--- src/rtl/placar_registro_pontos.sv ---
// Score register stage for the scoreboard. It debounces the A/B/C point buttons and
// commits one +/- event per press into the selected team's 7-bit score.
// It also drives the limit LED, the invalid LED and the buzzer.
// Optional feature: define PLACAR_UNDO_EN to add a 1-deep undo of the last accepted commit.
module placar_registro_pontos #(
    parameter int unsigned DEBOUNCE_CYCLES = 250000,
    parameter int unsigned BUZZER_CYCLES   = 25000000,
    parameter int unsigned MAX_SCORE       = 99
) (
    input  logic       clock,
    input  logic       reset,
    input  logic       A,
    input  logic       B,
    input  logic       C,
    input  logic       ChaveNegativaPositiva,
    input  logic       MudarTime,
    input  logic       BtnUndo,
    output logic [6:0] pontos_time0,
    output logic [6:0] pontos_time1,
    output logic [6:0] N1,
    output logic [1:0] SaidaBtns,
    output logic       commit,
    output logic       led_invalido,
    output logic       led_limite,
    output logic       buzzer
);

    localparam int unsigned DW = (DEBOUNCE_CYCLES > 1) ? $clog2(DEBOUNCE_CYCLES) : 1;
    localparam int unsigned BW = $clog2(BUZZER_CYCLES + 1);

`ifdef PLACAR_UNDO_EN
    localparam int unsigned NB = 4;
    logic [NB-1:0] w_btn_raw;
    assign w_btn_raw = {BtnUndo, C, B, A};
`else
    localparam int unsigned NB = 3;
    logic [NB-1:0] w_btn_raw;
    logic          w_unused_undo;
    assign w_btn_raw     = {C, B, A};
    assign w_unused_undo = BtnUndo;
`endif

    typedef enum logic {StIdle, StWaitRelease} state_t;

    logic [NB-1:0] r_btn_s1, r_btn_s2, r_db;
    logic [DW-1:0] r_cnt [NB];
    logic [1:0]    r_sel_s1, r_sel_s2;   // {MudarTime, ChaveNegativaPositiva}
    state_t        r_state;
    logic [6:0]    r_p0, r_p1;
    logic [1:0]    r_saida;
    logic          r_commit, r_led_inv, r_led_lim, r_buzzer;
    logic [BW-1:0] r_buzz_cnt;

    logic       w_team, w_sub, w_any, w_add_ok, w_sub_ok, w_ok;
    logic [1:0] w_pts;
    logic [7:0] w_cur, w_sum, w_diff;
    logic [6:0] w_new;

    assign w_team   = r_sel_s2[1];
    assign w_sub    = r_sel_s2[0];
    assign w_any    = |r_db[2:0];
    // Priority encode so simultaneous presses score the highest value.
    assign w_pts    = r_db[2] ? 2'd3 : (r_db[1] ? 2'd2 : 2'd1);
    assign w_cur    = {1'b0, (w_team ? r_p1 : r_p0)};
    assign w_sum    = w_cur + {6'd0, w_pts};
    assign w_diff   = w_cur - {6'd0, w_pts};
    assign w_add_ok = (w_sum <= 8'(MAX_SCORE));
    assign w_sub_ok = ({6'd0, w_pts} <= w_cur);
    assign w_ok     = w_sub ? w_sub_ok : w_add_ok;
    assign w_new    = w_sub ? w_diff[6:0] : w_sum[6:0];

    assign pontos_time0 = r_p0;
    assign pontos_time1 = r_p1;
    assign N1           = w_team ? r_p1 : r_p0;
    assign SaidaBtns    = r_saida;
    assign commit       = r_commit;
    assign led_invalido = r_led_inv;
    assign led_limite   = r_led_lim;
    assign buzzer       = r_buzzer;

    // Two-flop synchronisers for buttons and the mode/team switches.
    always_ff @(posedge clock or posedge reset) begin
        if (reset) begin
            r_btn_s1 <= '0;
            r_btn_s2 <= '0;
            r_sel_s1 <= '0;
            r_sel_s2 <= '0;
        end else begin
            r_btn_s1 <= w_btn_raw;
            r_btn_s2 <= r_btn_s1;
            r_sel_s1 <= {MudarTime, ChaveNegativaPositiva};
            r_sel_s2 <= r_sel_s1;
        end
    end

    // Per-button debounce: count while synced level differs from debounced level.
    always_ff @(posedge clock or posedge reset) begin
        if (reset) begin
            r_db <= '0;
            for (int i = 0; i < NB; i++) r_cnt[i] <= '0;
        end else begin
            for (int i = 0; i < NB; i++) begin
                if (r_btn_s2[i] == r_db[i]) begin
                    r_cnt[i] <= '0;
                end else if (r_cnt[i] == DW'(DEBOUNCE_CYCLES - 1)) begin
                    r_db[i]  <= r_btn_s2[i];
                    r_cnt[i] <= '0;
                end else begin
                    r_cnt[i] <= r_cnt[i] + DW'(1);
                end
            end
        end
    end

`ifdef PLACAR_UNDO_EN
    logic       r_undo_prev, r_undo_valid, r_undo_team;
    logic [6:0] r_undo_score;
    logic       w_undo_rise;
    assign w_undo_rise = r_db[3] & ~r_undo_prev;
`endif

    // Press FSM, score registers, LEDs and buzzer timer.
    always_ff @(posedge clock or posedge reset) begin
        if (reset) begin
            r_state    <= StIdle;
            r_p0       <= '0;
            r_p1       <= '0;
            r_saida    <= '0;
            r_commit   <= 1'b0;
            r_led_inv  <= 1'b0;
            r_led_lim  <= 1'b0;
            r_buzzer   <= 1'b0;
            r_buzz_cnt <= '0;
`ifdef PLACAR_UNDO_EN
            r_undo_prev  <= 1'b0;
            r_undo_valid <= 1'b0;
            r_undo_team  <= 1'b0;
            r_undo_score <= '0;
`endif
        end else begin
            r_commit <= 1'b0;
`ifdef PLACAR_UNDO_EN
            // Tracked in every state so a rise during WAIT_RELEASE is consumed, not deferred.
            r_undo_prev <= r_db[3];
`endif
            if (r_buzzer) begin
                if (r_buzz_cnt == '0) r_buzzer   <= 1'b0;
                else                  r_buzz_cnt <= r_buzz_cnt - BW'(1);
            end
            case (r_state)
                StIdle: begin
                    if (w_any) begin
                        r_state <= StWaitRelease;
                        r_saida <= w_pts;
                        if (w_ok) begin
                            if (w_team) r_p1 <= w_new;
                            else        r_p0 <= w_new;
                            r_commit  <= 1'b1;
                            r_led_inv <= 1'b0;
                            r_led_lim <= 1'b0;
`ifdef PLACAR_UNDO_EN
                            r_undo_valid <= 1'b1;
                            r_undo_team  <= w_team;
                            r_undo_score <= w_cur[6:0];
`endif
                        end else if (w_sub) begin
                            r_led_inv <= 1'b1;
                        end else begin
                            // Later assignment overrides the countdown: retrigger restarts.
                            r_led_lim  <= 1'b1;
                            r_buzzer   <= 1'b1;
                            r_buzz_cnt <= BW'(BUZZER_CYCLES - 1);
                        end
                    end
`ifdef PLACAR_UNDO_EN
                    else if (w_undo_rise && r_undo_valid) begin
                        if (r_undo_team) r_p1 <= r_undo_score;
                        else             r_p0 <= r_undo_score;
                        r_commit     <= 1'b1;
                        r_led_inv    <= 1'b0;
                        r_led_lim    <= 1'b0;
                        r_undo_valid <= 1'b0;
                    end
`endif
                end
                StWaitRelease: begin
                    if (!w_any) r_state <= StIdle;
                end
                default: r_state <= StIdle;
            endcase
        end
    end

endmodule
--- config.mk ---
export PLATFORM = asap7
export DESIGN_NAME = placar_registro_pontos
export DESIGN_NICKNAME = d
export VERILOG_FILES = /design/src/rtl/placar_registro_pontos.sv
export SDC_FILE = /design/constraint.sdc
export NUM_CORES = 1
export LEC_CHECK = 0
export ABC_AREA = 1
export BUFFER_PORTS_ARGS = -buffer_cell BUFx2_ASAP7_75t_R
export CAP_MARGIN = 10
export CORE_UTILIZATION = 41
export CORNER = TC
export CTS_BUF_LIST = BUFx2_ASAP7_75t_R BUFx4_ASAP7_75t_R BUFx8_ASAP7_75t_R
export DETAILED_ROUTE_END_ITERATION = 8
export GPL_TIMING_DRIVEN = 0
export PLACE_DENSITY = 0.72
export SYNTH_ARGS = -nofsm -noshare
export SYNTH_HDL_FRONTEND = slang
export SYNTH_SLANG_ARGS = --single-unit
--- constraint.sdc ---
# times in ps, capacitances in fF
create_clock -name clock -period 398 [get_ports clock]
set_clock_uncertainty 15 [all_clocks]
set_input_delay 19.9 -clock clock [delete_from_list [all_inputs] [get_ports clock]]
set_output_delay 19.9 -clock clock [all_outputs]
set_load 0.5 [all_outputs]
==> flow_metrics.tcl, run 1 <==
set metrics [dict create \
    status "completed" \
    power_density_mw_per_mm2 4930 \
    core_sq_um 221 \
    root_buffer "BUFx4" \
    vias 5988 \
    grt_pass1_wl_microns 2470 \
    wl_microns 1470 \
    grt_overflow 0 \
    n_antenna_cell 0 \
    crit_chain "BUFx12 -> BUFx6f -> OAI21x1 -> BUFx6f -> AND2x4 -> NAND2x2 -> INVx2 -> AO21x1 -> AND2x4 -> INVx2 -> OAI21x1 -> BUFx3 -> OAI21x1 -> NAND2x1" \
    startpoint "r_sel_s2[1]" \
    clkSinkCount 113 \
    max_cap_violations 0 \
    drive_above_1_share_pct 26.0 \
    min_period_ps 389 \
    viasPerCell 6.03 \
    power.leakage_nw 92.1 \
    hold_viol_final 0 \
    cts_inserted_buffers 17 \
    clk_pin_slew_ps 15 \
    final_area_sq_um 113 \
    rows 55 \
    rsz0062_at_grt "true" \
    fill_cells 1088 \
    placedCellCount 904 \
    hpwl_microns 1030 \
    synth-main-ff-cell "DFFASRHQNx1" \
    grt_max_degree 45 \
    worstPathArrival_ps 432 \
    drv_slew 0 \
    wl_m2_microns 595 \
    synth_area_sq_um 92.0 \
    post-place-ws_ps -22.8 \
    m4WireLength_microns 91 \
    synthArstFlopShare_pct 100 \
    drt_first_pass_iters 4 \
    yosysSeqAreaShare_pct 46.6 \
    tightest_slew_ps 114 \
    hp-class "primary input to async pin" \
    final_util_pct 51.2 \
    synth.avg_cell_area_sq_um 0.142 \
    track_usage_pct 6.52 \
    crit_top_cell "OAI21x1" \
    ir_worst_vdd_mv 1.97 \
    critPathRequiredTime_ps 441 \
    r2r_end "pontos_time0[3]" \
    drc 0 \
    wl_m3_microns 754 \
    holdWs_ps 4.69 \
    layout_setup_ws_ps 8.77 \
    clkLatencyLatePin_ps 78 \
    crit_slowest_cell "DFFASRHQNx1" \
    cts_buffer_depth 2 \
    synth_cells 647 \
    cp-start-kind "register" \
    relSlewSlack_pct 64.4 \
    regToRegStartpoint "r_sel_s2[1]" \
    max_stage_delay_ps 65 \
    fin_crit_sh_pct 97.8 \
    syn_to_final_growth_pct 23.1 \
    post_dp_cell_area_sq_um 103 \
    htreeDepth 4 \
    worst-r2r-cell-count 14 \
    max_freq_mhz 2570 \
    post_drt_wl_per_cell_microns 1.48 \
    die_x_microns 17.0 \
    initial_core_util_pct 41.6 \
    final_cells 993 \
    die_area_sq_um 288 \
    final_nets 881 \
    place_congestion 0.548 \
    grt_pass1_vias 5537 \
    drt-initial-drc-count 147 \
    cts_tree "done" \
    endpoint_kind "register" \
    setup_viol 0 \
    layout_common_cells "DFFASRHQNx1, TIEHIx1, INVx1, NAND2x1, BUFx2" \
    yosys_register_bits 113 \
    r2r_slack_ps 9 \
    die_h_microns 17.0 \
    port_buffers 33 \
    synth_cell_types 35 \
    ys_warn_count 1 \
    ioPinCount 35 \
    crit_fanout 8 \
    crit_path_end "pontos_time0[3]" \
    crit_type "register to register" \
    ant_nets 0 \
]
==> kinds of logic after synthesis <==
logic type / count (synthesis) / synth area share [%]
DFF: 113 / 46.6
and+or+nand+nor: 277 / 29.1
buffers and inverters: 124 / 7.27
other: 1 / 0.0475
AOI/OAI and AO/OA: 105 / 12.3
xor gates and xnor gates: 27 / 4.71
==> layout make-up <==
class / instances / area (sq um) / area share, %
plain buffers: 12 / 1.74 / 1.53
clock buffers: 24 / 3.92 / 3.46
clock inverters: 5 / 0.350 / 0.309
inverters: 112 / 5.09 / 4.49
multi-input cells: 409 / 42.7 / 37.7
flip-flops and latches: 113 / 42.8 / 37.8
well taps: 110 / 3.21 / 2.83
tie cells: 113 / 4.94 / 4.37
repair buffers: 95 / 8.46 / 7.47
==> how the worst min path moves through the flow <==
stage / startpoint / endpoint / slack, ps / depth (start not counted)
global route: reset / r_cnt[19] / 6 / 6
global placement: MudarTime / r_sel_s1[1] / 10 / 1
CTS: reset / r_cnt[51] / 2 / 6
floorplan: A / r_btn_s1[0] / -5 / 0
detailed placement: A / r_btn_s1[0] / 10 / 1
finish: reset / r_cnt[51] / 5 / 6
==> state kept, by name, summed over array words and instances (netlist names), 2 cells and up <==
signal / flops
r_btn_s2: 3
r_btn_s1: 3
pontos_time0: 7
r_sel_s1: 2
r_buzz_cnt: 25
r_cnt: 54
r_sel_s2: 2
r_db: 3
pontos_time1: 7
SaidaBtns: 2
==> power breakdown <==
part	switching, W	internal [W]
clock network	0.000125	0.000190
logic	0.0000290	0.0000158
registers	0.00000241	0.000196
==> stage by stage <==
step,power [W],setup TNS (ps)
2_1_floorplan,0.000233,0
3_3_place_gp,0.000238,-4366
3_5_place_dp,0.000240,-381
4_1_cts,0.000561,0
5_1_grt,0.000578,-30.4
6_report,0.000558,0
==> synth_stat cells, types with 2 or more instances <==
cell type    instances  area (sq um)
AND2x2              27          2.36
AND2x4               2         0.292
AND3x1              53          4.64
AND4x1               9         0.919
AND5x1               3         0.350
AO21x1              29          2.54
AOI21x1             18          2.10
BUFx12f              3         0.787
BUFx2                4         0.292
BUFx6f               3         0.437
DFFASRHQNx1        113          42.8
INVx1              106          4.64
INVx2                6         0.350
NAND2x1             83          7.26
NAND2x2              3         0.437
NAND3x1             19          3.05
NOR2x1              59          5.16
NOR3x1               3         0.481
OA21x2              14          1.43
OA22x2               2         0.292
OAI21x1             40          4.67
OR2x2                2         0.175
OR3x1                5         0.437
OR4x1                4         0.408
OR5x1                2         0.233
XNOR2x2             11          1.76
XOR2x2              16          2.57
==> critical path, delay by kind of cell, from the launching register on <==
| kind | cells | cell delay (ps) |
|---|---|---|
| simple gates | 4 | 75 |
| flops | 1 | 65 |
| compound gates | 4 | 78 |
| buf+inv | 6 | 132 |
==> routing by layer <==
metal  share of wire, %  GRT usage [%]
M2                   41           15.0
M3                   51           13.1
M4                  6.2           2.08
M5                  1.9           1.77
M6                    0              0
M7                    0              0
==> timing repair <==
item	CTS	global route
hold endpoints to repair	38	0
gates resized for setup	5	14
setup endpoints to repair	30	31
setup buffers	15	14
hold buffers	29	0
pin swaps	11	13
gates cloned	0	2
(Power assumes the default switching activity.)
==> run 2, diff against run 1 <==
--- a/config.mk
+++ b/config.mk
@@ -5,12 +5,10 @@
 export SDC_FILE = /design/constraint.sdc
 export NUM_CORES = 1
 export LEC_CHECK = 0
-export ABC_AREA = 1
 export BUFFER_PORTS_ARGS = -buffer_cell BUFx2_ASAP7_75t_R
 export CAP_MARGIN = 10
 export CORE_UTILIZATION = 41
 export CORNER = TC
-export CTS_BUF_LIST = BUFx2_ASAP7_75t_R BUFx4_ASAP7_75t_R BUFx8_ASAP7_75t_R
 export DETAILED_ROUTE_END_ITERATION = 8
 export GPL_TIMING_DRIVEN = 0
 export PLACE_DENSITY = 0.72
==> run 2 against run 1 <==
  * Largest cell class unchanged
  * Largest power group unchanged
  * Sequential share of layout area grew 2.4 points
  * Clock power grew 17%
  * Flip-flop and latch count is the same
  * Fmax shrank 0.58%
  * Critical path type unchanged
==> flow_metrics.tcl, run 2 <==
set metrics [dict create \
    yosys_register_bits 113 \
    yosysTopAreaCell "DFFASRHQNx1" \
    wl_m2_microns 583 \
    synth-main-ff-cell "DFFASRHQNx1" \
    m4WireLength_microns 110 \
    crit_top_cell "OR5x1" \
    grt_overflow 0 \
    power_density_mw_per_mm2 5850 \
    drt_first_pass_iters 4 \
    port_buffers 33 \
    wl_microns 1460 \
    layout_setup_ws_ps 6.49 \
    setup_viol 0 \
    cts_inserted_buffers 17 \
    largest_reg_flops 54 \
    endpoint_kind "register" \
    root_buffer "BUFx4" \
    die_area_sq_um 273 \
    critPathRequiredTime_ps 445 \
    synth_fa_ha_area_share_pct 0.152 \
    htreeDepth 4 \
    vias 5702 \
    fin_crit_sh_pct 98.4 \
    cts_buffer_depth 2 \
    cp-start-kind "register" \
    synth_xor_area_share_pct 7.23 \
    total_power_w 0.000623 \
    place_congestion 0.578 \
    fill_cells 1018 \
    hp-class "primary input to register" \
    yosysSeqAreaShare_pct 49.5 \
    post_drt_wl_per_cell_microns 1.66 \
    ir_worst_vdd_mv 2.94 \
    top_regs "r_cnt x54, r_buzz_cnt x25" \
    rows 53 \
    syn_to_final_growth_pct 23.1 \
    ioPinCount 35 \
    clkSinkCount 113 \
    max_stage_delay_ps 70 \
    hold_viol_final 0 \
    drive_above_1_share_pct 34.4 \
    power.leakage_nw 83.3 \
    synth.area.top_cells "DFFASRHQNx1, AND3x1, NAND2x1, XOR2x2, AND2x2" \
    multi_input_area_sq_um 40.4 \
    synthArstFlopShare_pct 100 \
    wl_m3_microns 735 \
    synth_cells 548 \
    clk_pin_slew_ps 14 \
    core_sq_um 207 \
    drv_slew 0 \
    ant_nets 0 \
    final_util_pct 51.4 \
    die_x_microns 16.5 \
    synth_compound_area_share_pct 12.9 \
    max_cap_violations 0 \
    ys_warn_count 1 \
    viasPerCell 6.51 \
    hpwl_microns 1010 \
    tightest_slew_ps 112 \
    post-place-ws_ps -17.5 \
    initial_core_util_pct 41.8 \
    crit_type "register to register" \
    final_nets 765 \
    synth_comb_area_leader "simple AND/OR/NAND/NOR gates" \
    die_h_microns 16.5 \
    synth_top_area_share_pct 49.5 \
    grt_max_degree 46 \
    regMostFlops "r_cnt" \
    drt-initial-drc-count 163 \
    clkLatencyLatePin_ps 83 \
    track_usage_pct 6.76 \
    routed.top_layer "M5" \
    worstPathArrival_ps 438 \
    synth.avg_cell_area_sq_um 0.158 \
    synth_commonest_cells "DFFASRHQNx1, AND3x1, NAND2x1" \
    crit_chain "OR5x1 -> OR5x1 -> OR5x1 -> OR3x1 -> XOR2x2 -> AND2x2" \
    n_antenna_cell 0 \
    synth_area_sq_um 86.5 \
    grt_pass1_wl_microns 2410 \
    cts_tree "done" \
    status "completed" \
    layout_common_cells "DFFASRHQNx1, TIEHIx1, BUFx2, AND3x1, NAND2x1" \
    max_freq_mhz 2550 \
    relSlewSlack_pct 65.1 \
    drc 0 \
    synth.most_common_cell "DFFASRHQNx1" \
    synth_cell_types 34 \
    min_period_ps 392 \
    crit_slowest_cell "DFFASRHQNx1" \
    grt_pass1_vias 5262 \
    synth-simple-area-share_pct 26.1 \
    rsz0062_at_grt "false" \
    crit_fanout 5 \
    register_area_sq_um 42.8 \
]
## run 2: changes by cell type in the layout (fill, tap and decap cells not counted), moves of 20 or more
cell and change:
NOR2x1 -48, BUFx8 -20, OAI21x1 -25, NAND2x1 -30, INVx1 -54
## run 2: per-layer routing
metal	up-vias	GRT usage [%]
M7	-	0
M2	3215	16.0
M1	2186	-
M3	268	13.5
M5	0	1.47
M6	0	0
M4	33	2.17
## run 2: final timing paths
path	from	end	slack, ps	depth (start not counted)
max	r_cnt[2]	r_cnt[15]	6	6
min	C	r_btn_s1[2]	9	6
max reg2reg	r_cnt[2]	r_cnt[15]	6	6
min reg2reg	r_btn_s1[1]	r_btn_s2[1]	29	1
max in group asynchronous	reset	r_cnt[37]	271	8
min in group asynchronous	reset	r_buzz_cnt[23]	15	7
## run 2: per-stage QoR
stage          hold WS (ps)  TNS, ps  instances  cell area (sq um)
3_3_place_gp           10.3    -4222        799               96.9
6_report               8.69        0        876                106
4_1_cts                5.93        0        872                106
3_5_place_dp           10.4     -130        801               97.8
5_1_grt                5.26        0        876                106
2_1_floorplan         -5.48        0        660               91.4
## run 2: cell type report
class / instances / area share, %
buffer: 16 / 1.16
clock buffer: 20 / 3.71
clock inverter: 12 / 0.917
inverter: 52 / 2.20
multi-input combinational: 366 / 37.9
sequential: 113 / 40.2
tap: 106 / 2.90
tie: 113 / 4.64
timing repair buffer: 78 / 6.31
## run 2: cell families (layout without fill, tap and decap cells)
logic type / count (synthesis) / in the layout
compound gates: 82 / 82
xor+xnor: 39 / 39
fa+ha+maj: 1 / 1
buf+inv: 68 / 178
flops: 113 / 113
other cells: 1 / 113
simple gates: 244 / 244
## run 2: what timing repair did
| item | in CTS | in global routing |
|---|---|---|
| endpoints found under the hold margin | 73 | 0 |
| hold buffers | 30 | 0 |
| setup buffers | 9 | 4 |
| pin swaps | 5 | 5 |
| resized for setup | 2 | 2 |
| endpoints found under the setup margin | 16 | 13 |
## run 2: report_power, final
part           leakage, nW   total, W  internal (W)  switching, W
Combinational         59.9  0.0000562     0.0000233     0.0000328
Clock                 6.98   0.000368      0.000217      0.000150
Sequential            16.4   0.000199      0.000196    0.00000300
## run 2: critical path: cells and delay by family, from the launching register on
kind	cells	cell delay, ps
xor+xnor	1	38
flops	1	70
simple gates	5	248
